**config.mk**
```make
export PLATFORM = asap7
export DESIGN_NAME = snd_mem_arbiter
export DESIGN_NICKNAME = d
export VERILOG_FILES = /design/src/rtl/snd_mem_arbiter.sv
export SDC_FILE = /design/constraint.sdc
export NUM_CORES = 1
export LEC_CHECK = 0
export BUFFER_PORTS_ARGS = -buffer_cell BUFx2_ASAP7_75t_R
export CAP_MARGIN = 20
export CORE_ASPECT_RATIO = 1.75
export CORE_UTILIZATION = 35
export CORNER = BC
export CTS_CLUSTER_DIAMETER = 25
export DETAILED_ROUTE_END_ITERATION = 7
export PLACE_DENSITY = 0.59
export REMOVE_ABC_BUFFERS = 1
export SETUP_SLACK_MARGIN = 20.0
export SLEW_MARGIN = 20
export SYNTH_ARGS = -nofsm -noshare
export SYNTH_HDL_FRONTEND = slang
export SYNTH_SLANG_ARGS = --single-unit
```
**constraint.sdc**
```tcl
# times in ps, capacitances in fF
create_clock -name clk -period 160 [get_ports clk]
set_input_delay 32 -clock clk [delete_from_list [all_inputs] [get_ports clk]]
set_output_delay 32 -clock clk [all_outputs]
set_load 0.5 [all_outputs]
```
**src/rtl/snd_mem_arbiter.sv**
```systemverilog
// snd_mem_arbiter: shares the sound block RAM between the 68000 and the Z80.
// Define SND_MEM_ARB_Z80_PRIO_EN to give the Z80 fixed priority on ties.
module snd_mem_arbiter #(
    parameter int RD_LAT = 1
) (
    input  logic        clk,
    input  logic        rst_n,
    input  logic        m68_req,
    input  logic        m68_we,
    input  logic [16:0] m68_addr,
    input  logic [7:0]  m68_wdata,
    output logic        m68_ack,
    output logic [7:0]  m68_rdata,
    input  logic        z80_req,
    input  logic        z80_we,
    input  logic [15:0] z80_addr,
    input  logic [7:0]  z80_wdata,
    output logic        z80_ack,
    output logic [7:0]  z80_rdata,
    output logic        z80_nwait,
    output logic        mem_ena,
    output logic        mem_wea,
    output logic [16:0] mem_addra,
    output logic [7:0]  mem_dina,
    input  logic [7:0]  mem_douta
);

    typedef enum logic [1:0] {
        S_IDLE,
        S_ISSUE,
        S_WAIT,
        S_ACK
    } state_e;

    localparam logic [2:0] CNT_LAST = 3'(RD_LAT - 1);

    state_e      state_q, state_d;
    logic [2:0]  cnt_q, cnt_d;
    logic        gnt_z80_q, gnt_z80_d;
    logic        mem_ena_q, mem_ena_d;
    logic        mem_wea_q, mem_wea_d;
    logic [16:0] mem_addra_q, mem_addra_d;
    logic [7:0]  mem_dina_q, mem_dina_d;
    logic        m68_ack_q, m68_ack_d;
    logic        z80_ack_q, z80_ack_d;
    logic [7:0]  m68_rdata_q, m68_rdata_d;
    logic [7:0]  z80_rdata_q, z80_rdata_d;
    logic        any_req;
    logic        pick_z80;
    logic        rd_done;

    always_comb begin
        any_req = m68_req | z80_req;
`ifdef SND_MEM_ARB_Z80_PRIO_EN
        pick_z80 = z80_req;
`else
        // gnt_z80_q doubles as last_grant: on a tie, serve the other side
        pick_z80 = z80_req & (~m68_req | ~gnt_z80_q);
`endif
        rd_done = (state_q == S_WAIT) && (cnt_q == CNT_LAST);
    end

    always_ff @(posedge clk or negedge rst_n) begin
        if (!rst_n) begin
            state_q <= S_IDLE;
            cnt_q   <= '0;
        end else begin
            state_q <= state_d;
            cnt_q   <= cnt_d;
        end
    end

    always_comb begin
        state_d = state_q;
        cnt_d   = cnt_q;
        unique case (state_q)
            S_IDLE: begin
                if (any_req) begin
                    state_d = S_ISSUE;
                end
            end
            S_ISSUE: begin
                state_d = S_WAIT;
                cnt_d   = '0;
            end
            S_WAIT: begin
                if (cnt_q == CNT_LAST) begin
                    state_d = S_ACK;
                end else begin
                    cnt_d = cnt_q + 3'd1;
                end
            end
            S_ACK: begin
                state_d = S_IDLE;
            end
        endcase
    end

    always_comb begin
        gnt_z80_d   = gnt_z80_q;
        mem_ena_d   = 1'b0;
        mem_wea_d   = 1'b0;
        mem_addra_d = mem_addra_q;
        mem_dina_d  = mem_dina_q;
        m68_ack_d   = 1'b0;
        z80_ack_d   = 1'b0;
        m68_rdata_d = m68_rdata_q;
        z80_rdata_d = z80_rdata_q;
        if (state_q == S_IDLE && any_req) begin
            gnt_z80_d = pick_z80;
            mem_ena_d = 1'b1;
            if (pick_z80) begin
                mem_wea_d   = z80_we;
                mem_addra_d = {1'b1, z80_addr};
                mem_dina_d  = z80_wdata;
            end else begin
                mem_wea_d   = m68_we;
                mem_addra_d = m68_addr;
                mem_dina_d  = m68_wdata;
            end
        end
        if (rd_done) begin
            if (gnt_z80_q) begin
                z80_rdata_d = mem_douta;
                z80_ack_d   = 1'b1;
            end else begin
                m68_rdata_d = mem_douta;
                m68_ack_d   = 1'b1;
            end
        end
    end

    always_ff @(posedge clk or negedge rst_n) begin
        if (!rst_n) begin
            gnt_z80_q   <= 1'b1;
            mem_ena_q   <= 1'b0;
            mem_wea_q   <= 1'b0;
            mem_addra_q <= '0;
            mem_dina_q  <= '0;
            m68_ack_q   <= 1'b0;
            z80_ack_q   <= 1'b0;
            m68_rdata_q <= '0;
            z80_rdata_q <= '0;
        end else begin
            gnt_z80_q   <= gnt_z80_d;
            mem_ena_q   <= mem_ena_d;
            mem_wea_q   <= mem_wea_d;
            mem_addra_q <= mem_addra_d;
            mem_dina_q  <= mem_dina_d;
            m68_ack_q   <= m68_ack_d;
            z80_ack_q   <= z80_ack_d;
            m68_rdata_q <= m68_rdata_d;
            z80_rdata_q <= z80_rdata_d;
        end
    end

    assign mem_ena   = mem_ena_q;
    assign mem_wea   = mem_wea_q;
    assign mem_addra = mem_addra_q;
    assign mem_dina  = mem_dina_q;
    assign m68_ack   = m68_ack_q;
    assign z80_ack   = z80_ack_q;
    assign m68_rdata = m68_rdata_q;
    assign z80_rdata = z80_rdata_q;
    // Held high through reset so an aborted access never stalls the Z80
    assign z80_nwait = ~(z80_req & ~z80_ack_q & rst_n);

endmodule

```
# --- After elaboration in Yosys (flattened, before gate mapping) ---
# Index checks and enable logic that the tools add are counted.
totals:
  ff_bits: 51
  in_bits: 63
  word_cells: 50
classes:
  n_addsub: 1
  eq_ne: 6
  n_mux: 14
  n_bitwise: 9
  reduce_logical: 9
ops:
  columns: ["op", "n"]
  rows:
  - ["$mux 17", 1]
  - ["$mux 8", 1]
  - ["$pmux 2 s4", 1]
  - ["$reduce_and 2->1", 4]
  - ["$mux 1", 7]
  - ["$pmux 3 s2", 1]
  - ["$eq 2x2->1 const B", 2]
  - ["$mux 2", 2]
  - ["$ne 2x2->1 const B", 2]
  - ["$not 1->1", 4]
  - ["$add 3x1->3 const B", 1]
  - ["$and 1x1->1", 3]
  - ["$logic_not 3->1", 1]
  - ["$mux 3", 1]
  - ["$eq 2x1->1 const B", 1]
  - ["$logic_and 1x1->1", 2]
  - ["$logic_not 2->1", 1]
  - ["$ne 2x1->1 const B", 1]
  - ["$or 1x1->1", 2]
  - ["$reduce_bool 2->1", 1]

# --- Logic depth before layout (Yosys ltp) ---
# Gate-level depths: netlist (run 1).
logic_depth:
  word_depth: 5
  depth_mapped: 7
  ltp_nobuf: 4

# --- Worst setup path after synthesis (run 1) ---
# Ideal clock, no wire load.
synth_path:
  path_type: "reg-to-reg"
  start: "reg state_q[1]"
  end: "reg mem_addra_q[0], in the netlist mem_addra[0]"
  arrival_ps: 147.5
  t_required_ps: 145.4
  path_slack_ps: -2.1
  stages_incl_launch_ff: 7
  n_path_buf: 2
  period_less_slack_ps: 162.1
  cell_sequence: "DFFASRHQNx1 -> BUFx4f -> AND2x4 -> OAI21x1 -> INVx3 -> BUFx3 -> OA22x2"
synth_via:
  elab_chain_cells: 2
synth_rtl:
  columns: ["element", "line_no", "source"]
  rows:
  - ["from (decl)", "37", "state_e state_q, state_d;"]
  - ["from (signal assigned)", "68", "state_q <= state_d;"]
  - ["$logic_not 2->1", "109", "if (state_q == S_IDLE && any_req) begin"]
  - ["$logic_and 1x1->1", "109", null]
  - ["to (signal assigned)", "148", "mem_addra_q <= mem_addra_d;"]
  - ["to (decl)", "42", "logic [16:0] mem_addra_q, mem_addra_d;"]
# No other way between the ends.
# A chain may end at the register's enable or synchronous reset.

# --- Worst setup path after layout (run 1) ---
layout_path:
  start: "reg state_q[0]"
  end: "reg mem_addra_q[13], in the netlist mem_addra[13]"
# The elaborated chain is that of the path after synthesis.

==> summary.txt, run 1 <==
Critical path
  • Critical R2R Launch: state_q[0]$_DFFE_PN0P_
  • CP endpoint: mem_addra[13]$_DFFE_PN0P_
  • Worst setup path start: state_q[0]$_DFFE_PN0P_
  • WP data arrival: 194 ps
  • Worst setup EP type: register
  • R2r setup slk: -2 ps
  • Element type at the critical path start: register
  • CP required: 192 ps
  • R2R depth: 6
  • Top fanout value on the critical path: 5
  • Reg2reg end: mem_addra[13]$_DFFE_PN0P_
  • Setup CP Type: register to register

STA
  • Final critical-path share of the clock period: 101%
  • Worst-Margin Slew: 134 ps
  • RSZ-0062 raised after global routing: yes
  • Skew final: 3.07 ps
  • Crit path time final: 162 ps
  • TNS Setup: -17.6 ps
  • Final Setup Violations: 19
  • Max-Slew Margin vs Limit: 58.1%
  • Max Clk Rate: 6170 MHz
  • Final slew viol count: 0
  • Fin worst setup slack: -1.98 ps
  • Count of final hold-check violations: 0

Route
  • DR DRC count: 0
  • Vias: 3076
  • Drt total wl: 964 um
  • Wire length per cell: 1.69 um
  • Initial drt markers: 32
  • Routed Antenna Nets: 0
  • Max layer used: M5
  • M4 wire len: 69 um
  • First-pass iteration count of the detailed router: 3
  • Vias per Instance: 5.40
  • M3 WL: 511 um
  • Wl on M2: 322 um

Cells and area
  • Fraction of layout cells with a size suffix above 1: 54.9%
  • Fillers: 605
  • # diodes: 0
  • Commonest non-fill, non-tap cells in the layout: BUFx3 (79), BUFx2 (72), INVx1 (51), DFFASRHQNx1 (51), TIEHIx1 (51)
  • Area Growth Syn to Fin: 55.8%
  • Fin nets: 532
  • Commonest non-fill, non-tap cell in the layout: BUFx3

Floorplanning
  • Die Y: 15.6 um
  • Placement Rows: 50
  • Core footprint: 104 um^2
  • Num ports: 109
  • Initial Utilization: 35.4%
  • Die W: 9.76 um
  • Die area: 152 um^2

Synthesis
  • Area contributors post-synth: DFFASRHQNx1 (52%), AO21x1 (9.7%), OA22x2 (9.5%)
  • Post-synth top area cell: DFFASRHQNx1
  • Async set or reset register ratio after synthesis: 100%
  • Synthesized cell area: 36.9 um^2
  • Syn_area_per_cell: 0.145 um^2
  • Seq/Total Area, Yosys: 52.4%
  • Area share of the largest cell type after synthesis: 52.4%
  • Synth Register Bits: 51
  • Synthesis warning total: 1
  • Syn Inst Count: 254
  • Post-synthesis cell type count: 28
  • Main flop type after synthesis: DFFASRHQNx1

Pwr
  • Part of the power in combinational logic: 60.9%
  • Power per cell area: 52000 nW/um^2
  • Net switching power: 0.000962 W
  • Net Sw Frac: 32.2%
  • Clk pwr share: 8.3%
  • LEAKAGE: 30.7 nW
  • Internal power: 0.00203 W
  • Sequential power share: 30.8%
  • Peak supply drop: 0.00896 V

Clocking
  • Root Driver: BUFx4
  • CTS tree: built
  • H-tree Lvls: 2
  • Worst-Skew Late Latency: 44 ps
  • Clock Tree Buf Depth: 2
  • CTS Sinks: 51
  • Inserted Clock Buffers: 5
  • Clock transition at the registers of the reported paths: 21 ps

Outcome
  • Status: complete, but fails checks
  • Failing checks: setup timing

Global routing
  • Vias in the first global route: 3148
  • First-pass GRT wire length: 1.50 mm
  • Pin count of the biggest net entering global routing: 52
  • Total track usage: 7.72%
  • Total grt overflow: 0

Hold path
  • Hold WC Path Type: input port to register
  • Hold path cells: 3

Job
  • Max_cap viols: 0

Place
  • Hpwl dp: 654 um
  • PortBufs: 108
  • Final Wtd Congestion: 0.543
  • Pre-CTS setup slack: -0.338 ps
## state kept, by name, indices dropped and copies added, names as in the netlist, 2 cells and up
register / flops
state_q: 2
m68_rdata: 8
cnt_q: 3
mem_dina: 8
z80_rdata: 8
mem_addra: 17
## logic make-up after synthesis
family | share of synthesized area (%)
flops | 52.4
simple gates | 13.9
xor+xnor | 0.434
buf+inv | 10.4
compound gates | 22.8
other cells | 0.118
## cells in the mapped netlist (2+ instances only)
cell type and n:
AND2x2 33, AND3x1 4, AO21x1 41, AO32x1 2, BUFx2 4, BUFx3 4
BUFx4f 2, BUFx6f 2, DFFASRHQNx1 51, INVx1 52, INVx3 2, NAND2x1 4
NOR2x1 8, OA21x2 4, OA22x2 24, OAI21x1 3, OR2x2 2, OR4x1 2
## power by group through the flow
stage | combinational, W | clock [W] | sequential (W)
after floorplan | 0.000834 | 0 | 0.000952
after global placement | 0.00129 | 0 | 0.000948
after detailed placement | 0.00131 | 0 | 0.000948
after CTS | 0.00169 | 0.000254 | 0.000928
after global routing | 0.00190 | 0.000268 | 0.000933
final | 0.00182 | 0.000249 | 0.000922
## timing repair
| item | in CTS | in global routing |
|---|---|---|
| endpoints found under the setup margin | 91 | 94 |
| cloned | 7 | 3 |
| resized for setup | 78 | 20 |
| setup buffers | 21 | 8 |
| pin swaps | 26 | 12 |
| hold endpoints to repair | 14 | 0 |
| hold buffers | 8 | 0 |
## metal layers
| metal | vias up | GRT usage, % |
|---|---|---|
| M7 | - | 0 |
| M6 | 0 | 0 |
| M2 | 1661 | 14.0 |
| M1 | 1192 | - |
| M5 | 0 | 3.13 |
| M3 | 166 | 17.4 |
| M4 | 57 | 2.86 |
## how the worst min path moves through the flow
stage                      start  slack (ps)                       end
floorplan                  rst_n           6     gnt_z80_q$_DFFE_PN1P_
global placement    mem_douta[0]          48  m68_rdata[0]$_DFFE_PN0P_
detailed placement  mem_douta[4]          48  z80_rdata[4]$_DFFE_PN0P_
CTS                      m68_req           6     gnt_z80_q$_DFFE_PN1P_
global route             m68_req           6     gnt_z80_q$_DFFE_PN1P_
finish                   m68_req           7     gnt_z80_q$_DFFE_PN1P_
## worst max-delay path, stage by stage, from the launching register on
cell and delay (ps):
DFFASRHQNx1 56, AND2x4 23, OAI21x1 8, BUFx6f 18, BUFx6f 14, AO21x1 12
OA22x2 16
## stage by stage
step                total power [W]  cell area, um^2  hold WS, ps  util, %  std cells
floorplan                   0.00179             37.7         6.21        -        291
global placement            0.00224             50.2         48.1     48.1        515
detailed placement          0.00225             50.2         48.5     48.1        515
CTS                         0.00288             55.9         6.30     53.6        559
global route                0.00310             57.5         5.77     55.2        570
finish                      0.00299             57.5         7.21     55.2        570
## area by class of cell
cell class	instances	area (um^2)	area share [%]
tap	100	2.92	5.07
tie	51	2.23	3.88
multi-input combinational	135	14.4	25.1
clock buffer	6	0.583	1.01
sequential	51	19.3	33.6
timing repair buffer	168	15.0	26.1
inverter	54	2.52	4.39
clock inverter	2	0.146	0.253
timing repair inverter	3	0.306	0.532
No activity file was read; power rests on OpenSTA's default activity.
==> inputs of run 2 (changes only) <==
--- a/config.mk
+++ b/config.mk
@@ -12,7 +12,7 @@
 export CORNER = BC
 export CTS_CLUSTER_DIAMETER = 25
 export DETAILED_ROUTE_END_ITERATION = 7
-export PLACE_DENSITY = 0.59
+export PLACE_DENSITY = 0.57
 export REMOVE_ABC_BUFFERS = 1
 export SETUP_SLACK_MARGIN = 20.0
 export SLEW_MARGIN = 20
==> constraint.sdc (replaced) <==
# times in ps, capacitances in fF
create_clock -name clk -period 210 [get_ports clk]
set_input_delay 42 -clock clk [delete_from_list [all_inputs] [get_ports clk]]
set_output_delay 42 -clock clk [all_outputs]
set_load 0.5 [all_outputs]
==> run 2 against run 1 <==
The flow now finishes without violations. Largest cell class unchanged. Flip-flop and latch count is the same. Maximum frequency shrank 12%. Critical endpoint is now z80_rdata[0]$_DFFE_PN0P_. First-iteration DRC count grew 100%.
==> summary.txt, run 2 (synthesis results as in run 1) <==
Outcome
  • Status: complete, no violations

Cells and area
  • Fin nets: 475 (-11%)
  • Commonest non-fill, non-tap cell in the layout: BUFx2
  • Max FFs per register: 17 (unchanged)
  • Commonest non-fill, non-tap cells in the layout: BUFx2 (108), INVx1 (52), DFFASRHQNx1 (51), TIEHIx1 (51), AO21x1 (41)
  • Design area: 50.0 um^2 (-13%)
  • Fraction of layout cells with a size suffix above 1: 46.5% (-8.4 points)
  • Area Growth Syn to Fin: 35.3%
  • Fillers: 600 (-0.83%)
  • # diodes: 0 (unchanged)
  • Fin cells: 513 (-10%)

STA
  • Final slew viol count: 0 (unchanged)
  • TNS Setup: 0 ps (+17.6 ps)
  • Max Clk Rate: 5460 MHz (-12%)
  • Final critical-path share of the clock period: 87.2% (-14 points)
  • Final Setup Violations: 0 (-19)
  • Max-Slew Margin vs Limit: 57.4% (-0.67 points)
  • Worst-Margin Slew: 136 ps (+2.16 ps)
  • WHS: 8.33 ps (+1.13 ps)
  • Crit path time final: 183 ps (+21.2 ps)
  • RSZ-0062 raised after global routing: no
  • Count of final hold-check violations: 0 (unchanged)
  • Skew final: 3.35 ps (+0.285 ps)

Clocking
  • Clock Tree Buf Depth: 2 (unchanged)
  • Setup Buffers After CTS: 0 (-100%)
  • Worst-Skew Late Latency: 45 ps (about the same)
  • CTS tree: built
  • H-tree Lvls: 2 (unchanged)
  • Root Driver: BUFx4
  • CTS Sinks: 51 (unchanged)
  • Clock transition at the registers of the reported paths: 23 ps (+2 ps)
  • Post-CTS Resized: 0 (-100%)
  • CTS Hold Buffers Added: 0 (-8)
  • Inserted Clock Buffers: 5 (unchanged)

Route
  • Routed Antenna Nets: 0 (unchanged)
  • Vias per Instance: 5.49 (+1.8%)
  • Initial drt markers: 64 (+100%)
  • DR DRC count: 0 (unchanged)
  • Drt total wl: 817 um (-15%)
  • Wire length per cell: 1.59 um (-5.8%)
  • Vias: 2818 (-8.4%)
  • First-pass iteration count of the detailed router: 2 (-1)

Critical path
  • WP data arrival: 215 ps (+21 ps)
  • Setup CP Type: register to register
  • Critical R2R Launch: cnt_q[1]$_DFFE_PN0P_
  • Top fanout value on the critical path: 9 (+4)
  • Worst setup EP type: register
  • R2r setup slk: 27 ps (+29 ps)
  • Element type at the critical path start: register
  • R2R depth: 4 (-2)
  • CP required: 242 ps (+50 ps)
  • Reg2reg end: z80_rdata[0]$_DFFE_PN0P_

Global routing
  • Vias in the first global route: 2817 (-11%)
  • First-pass GRT wire length: 1.30 mm (-13%)
  • Total track usage: 6.64% (-1.1 points)
  • Pin count of the biggest net entering global routing: 52 (unchanged)
  • Total grt overflow: 0 (unchanged)

Hold path
  • Hold Path End: m68_rdata[3]$_DFFE_PN0P_
  • Worst hold start: mem_douta[3]
  • Hold WC Path Type: input port to register
  • Hold path cells: 2 (-1)

Floorplanning
  • Core footprint: 104 um^2 (unchanged)
  • Die W: 9.76 um (unchanged)
  • Initial Utilization: 35.4% (unchanged)
  • Die area: 152 um^2 (unchanged)
  • Placement Rows: 50 (unchanged)
  • Num ports: 109 (unchanged)
  • Die Y: 15.6 um (unchanged)

Pwr
  • Net switching power: 0.000616 W (-36%)
  • Net Sw Frac: 33.1% (+0.90 points)
  • LEAKAGE: 22.6 nW (-27%)
  • Internal power: 0.00125 W (-39%)
  • Clk pwr share: 12.0% (+3.7 points)
  • Power per cell area: 37300 nW/um^2 (-28%)
  • Peak supply drop: 0.00783 V (-13%)
  • Sequential power share: 38.7% (+7.9 points)
  • Part of the power in combinational logic: 49.3% (-12 points)

Job
  • Max_cap viols: 0 (unchanged)

Place
  • PortBufs: 108 (unchanged)
  • Hpwl dp: 633 um (-3.2%)
  • Placed cell area: 49.0 um^2 (-2.3%)
  • Dpl cells: 505 (-1.9%)
  • Final Wtd Congestion: 0.529 (-2.6%)
[run 2: critical path: stages, from the launching register on]
cell and delay [ps]:
DFFASRHQNx1 57, INVx1 18, OR5x2 54, INVx3 18, OA21x2 19
[run 2: worst max path at each step]
stage / from / to / slack, ps / cells past startpoint
after floorplan: state_q[0]$_DFFE_PN0P_ / mem_addra[0]$_DFFE_PN0P_ / 6 / 4
after global placement: cnt_q[1]$_DFFE_PN0P_ / z80_rdata[0]$_DFFE_PN0P_ / 24 / 4
after detailed placement: cnt_q[1]$_DFFE_PN0P_ / z80_rdata[0]$_DFFE_PN0P_ / 25 / 4
after CTS: cnt_q[1]$_DFFE_PN0P_ / z80_rdata[0]$_DFFE_PN0P_ / 21 / 4
after global routing: cnt_q[1]$_DFFE_PN0P_ / z80_rdata[0]$_DFFE_PN0P_ / 21 / 4
final: cnt_q[1]$_DFFE_PN0P_ / z80_rdata[0]$_DFFE_PN0P_ / 27 / 4
[run 2: power groups by stage]
stage / clock network [W] / registers [W] / logic, W
detailed placement: 0 / 0.000735 / 0.000925
floorplan: 0 / 0.000725 / 0.000635
global route: 0.000236 / 0.000732 / 0.000968
finish: 0.000223 / 0.000722 / 0.000918
CTS: 0.000228 / 0.000722 / 0.000928
global placement: 0 / 0.000734 / 0.000919
[run 2: area by class of cell]
type / count / area (um^2) / area share [%]
clock buffers: 6 / 0.744 / 1.49
flip-flops and latches: 51 / 19.3 / 38.7
inverters: 54 / 2.42 / 4.85
well taps: 100 / 2.92 / 5.84
repair buffers: 114 / 8.40 / 16.8
clock inverters: 2 / 0.204 / 0.409
multi-input cells: 135 / 13.7 / 27.4
tie cells: 51 / 2.23 / 4.47
[run 2: metal layers]
| layer | routed length (um) | GRT usage (%) | vias to the layer above |
|---|---|---|---|
| M1 | - | - | 1078 |
| M2 | 284 | 12.5 | 1501 |
| M3 | 399 | 13.8 | 182 |
| M4 | 67 | 2.62 | 57 |
| M5 | 66 | 3.61 | 0 |
| M6 | 0 | 0 | 0 |
| M7 | 0 | 0 | - |
[run 2: per-stage QoR]
step                      total power [W]  worst slack, ps  util (%)
after floorplan                   0.00136             6.30         -
after global placement            0.00165             24.4      47.0
after detailed placement          0.00166             25.1      47.0
after CTS                         0.00188             20.5      47.9
after global routing              0.00194             20.6      47.9
final                             0.00186             26.8      47.9
==> inputs of run 3 (changes only) <==
--- a/config.mk
+++ b/config.mk
@@ -5,6 +5,7 @@
 export SDC_FILE = /design/constraint.sdc
 export NUM_CORES = 1
 export LEC_CHECK = 0
+export ABC_CLOCK_PERIOD_IN_PS = 210
 export BUFFER_PORTS_ARGS = -buffer_cell BUFx2_ASAP7_75t_R
 export CAP_MARGIN = 20
 export CORE_ASPECT_RATIO = 1.75
@@ -14,7 +15,8 @@
 export DETAILED_ROUTE_END_ITERATION = 7
 export PLACE_DENSITY = 0.57
 export REMOVE_ABC_BUFFERS = 1
-export SETUP_SLACK_MARGIN = 20.0
+export SETUP_SLACK_MARGIN = 30.0
+export SKIP_CTS_REPAIR_TIMING = 1
 export SLEW_MARGIN = 20
 export SYNTH_ARGS = -nofsm -noshare
 export SYNTH_HDL_FRONTEND = slang
==> run 3 against run 2 <==
First-iteration DRC count decreased by 13%. Clock-buffer cell count stayed put. Sequential share of layout area shrank 0.38 points. Worst hold slack lost 0.084 ps. Clock power about the same. Die area unchanged. Global-route usage did not move. Non-clock buffer count up 5. Setup slack better by 7.8 ps. Sequential power shrank 2%.
==> summary.txt, run 3 (synthesis results as in run 1) <==
Outcome
  • Status: complete, no violations

Pwr
  • Part of the power in combinational logic: 50.8% (+1.5 points)
  • Clk pwr share: 11.8% (-0.2 points)
  • Power per cell area: 37500 nW/um^2 (+0.67%)
  • Internal power: 0.00127 W (+2.0%)
  • Sequential power share: 37.4% (-1.3 points)
  • Net switching power: 0.000622 W (+1.0%)
  • Total power draw: 0.00189 W (+1.7%)
  • LEAKAGE: 23.0 nW (+2.0%)
  • Net Sw Frac: 32.9% (-0.20 points)
  • Peak supply drop: 0.00800 V (+2.2%)

Place
  • Final Wtd Congestion: 0.529 (unchanged)
  • Pre-CTS setup slack: 25.1 ps (unchanged)
  • PortBufs: 108 (unchanged)
  • Hpwl dp: 633 um (unchanged)

Global routing
  • Total track usage: 6.64% (unchanged)
  • Total grt overflow: 0 (unchanged)
  • Vias in the first global route: 2817 (unchanged)
  • First-pass GRT wire length: 1.30 mm (unchanged)
  • Pin count of the biggest net entering global routing: 52 (unchanged)

Critical path
  • CP delay by family, top: simple AND/OR/NAND/NOR gates
  • Crit path cell chain: INVx1 > OR5x2 > INVx3 > OA21x2
  • R2r setup slk: 35 ps (+8 ps)
  • CP endpoint: z80_rdata[0]$_DFFE_PN0P_
  • WP data arrival: 207 ps (-8 ps)
  • R2R depth: 4 (unchanged)
  • Worst setup path start: cnt_q[1]$_DFFE_PN0P_
  • CP required: 242 ps (about the same)
  • Reg2reg end: z80_rdata[0]$_DFFE_PN0P_
  • Element type at the critical path start: register
  • Top fanout value on the critical path: 9 (unchanged)
  • Critical Path Stages: 4 (unchanged)
  • Worst path bufs/invs: 2 (unchanged)
  • Critical Path Max Stage Delay: 53 ps (-4 ps)
  • Setup CP Type: register to register
  • Worst setup EP type: register
  • Critical Path Slowest Stage Cell: OR5x2
  • Critical R2R Launch: cnt_q[1]$_DFFE_PN0P_

Floorplanning
  • Die Y: 15.6 um (unchanged)
  • Placement Rows: 50 (unchanged)
  • Die W: 9.76 um (unchanged)
  • Num ports: 109 (unchanged)
  • Die area: 152 um^2 (unchanged)
  • Initial Utilization: 35.4% (unchanged)
  • Core footprint: 104 um^2 (unchanged)

STA
  • Final critical-path share of the clock period: 83.5% (-3.7 points)
  • WHS: 8.25 ps (-0.0842 ps)
  • Skew final: 3.29 ps (-0.0684 ps)
  • Final slew viol count: 0 (unchanged)
  • Max-Slew Margin vs Limit: 58.0% (+0.60 points)
  • Crit path time final: 175 ps (-7.79 ps)
  • RSZ-0062 raised after global routing: yes
  • Fin worst setup slack: 34.6 ps (+7.79 ps)
  • Max Clk Rate: 5700 MHz (+4.4%)
  • Count of final hold-check violations: 0 (unchanged)
  • Final Setup Violations: 0 (unchanged)
  • TNS Setup: 0 ps (unchanged)
  • Worst-Margin Slew: 134 ps (-1.91 ps)

Cells and area
  • Max FFs per register: 17 (unchanged)
  • Fin nets: 480 (+1.1%)
  • Area Growth Syn to Fin: 36.6%
  • Commonest non-fill, non-tap cell in the layout: BUFx2
  • Fraction of layout cells with a size suffix above 1: 47.1% (+0.64 points)
  • Layout Utilization: 48.4% (+0.48 points)
  • Commonest non-fill, non-tap cells in the layout: BUFx2 (108), INVx1 (52), DFFASRHQNx1 (51), TIEHIx1 (51), AO21x1 (41)
  • # diodes: 0 (unchanged)

Hold path
  • Hold WC Path Type: input port to register

Clocking
  • Root Driver: BUFx4
  • Clock transition at the registers of the reported paths: 23 ps (about the same)
  • CTS tree: built
  • Inserted Clock Buffers: 5 (unchanged)
  • H-tree Lvls: 2 (unchanged)
  • Worst-Skew Late Latency: 45 ps (about the same)
  • CTS Sinks: 51 (unchanged)
  • Clock Tree Buf Depth: 2 (unchanged)

Route
  • DR DRC count: 0 (unchanged)
  • Vias: 2825 (+0.25%)
  • First-pass iteration count of the detailed router: 2 (unchanged)
  • Vias per Instance: 5.45 (-0.72%)
  • Routed Antenna Nets: 0 (unchanged)
  • Wire length per cell: 1.59 um (-0.36%)
  • Drt total wl: 822 um (+0.61%)
  • Initial drt markers: 56 (-13%)

Job
  • Max_cap viols: 0 (unchanged)
-- run 3: worst reg2reg max path, stage delays in order (launching register included) --
cell	delay, ps
DFFASRHQNx1	52
INVx1	16
OR5x2	53
INVx3	21
OA21x2	20
-- run 3: cell type report --
type                            count  area (um^2)
Fill cell                         608         53.8
Tap cell                          100         2.92
Timing Repair Buffer              119         8.89
Tie cell                           51         2.23
Multi-Input combinational cell    135         13.7
Sequential cell                    51         19.3
Clock buffer                        6        0.744
Clock inverter                      2        0.204
Inverter                           54         2.42
-- run 3: worst min-delay path by stage --
| stage | start | endpoint | cells past startpoint |
|---|---|---|---|
| after floorplan | rst_n | gnt_z80_q$_DFFE_PN1P_ | 0 |
| final | mem_douta[3] | m68_rdata[3]$_DFFE_PN0P_ | 2 |
| after global routing | mem_douta[3] | m68_rdata[3]$_DFFE_PN0P_ | 2 |
| after CTS | mem_douta[5] | z80_rdata[5]$_DFFE_PN0P_ | 2 |
| after detailed placement | mem_addra[8]$_DFFE_PN0P_ | mem_addra[8]$_DFFE_PN0P_ | 2 |
| after global placement | mem_addra[12]$_DFFE_PN0P_ | mem_addra[12]$_DFFE_PN0P_ | 2 |
-- run 3: power groups by stage --
stage,logic [W],clock network [W],registers (W)
6_report,0.000962,0.000223,0.000708
5_1_grt,0.00101,0.000236,0.000718
4_1_cts,0.000928,0.000228,0.000722
3_5_place_dp,0.000925,0,0.000735
3_3_place_gp,0.000919,0,0.000734
2_1_floorplan,0.000635,0,0.000725
-- run 3: routing by layer --
| metal | vias up | GRT usage (%) | routed length [um] |
|---|---|---|---|
| M1 | 1088 | - | - |
| M2 | 1501 | 12.5 | 285 |
| M3 | 179 | 13.8 | 401 |
| M4 | 57 | 2.62 | 69 |
| M5 | 0 | 3.61 | 65 |
| M6 | 0 | 0 | 0 |
| M7 | - | 0 | 0 |
-- run 3: metrics by stage --
step | instance area, um^2 | std cells
after CTS | 49.9 | 513
after detailed placement | 49.0 | 505
after floorplan | 37.7 | 291
after global placement | 49.0 | 505
after global routing | 50.4 | 518
final | 50.4 | 518
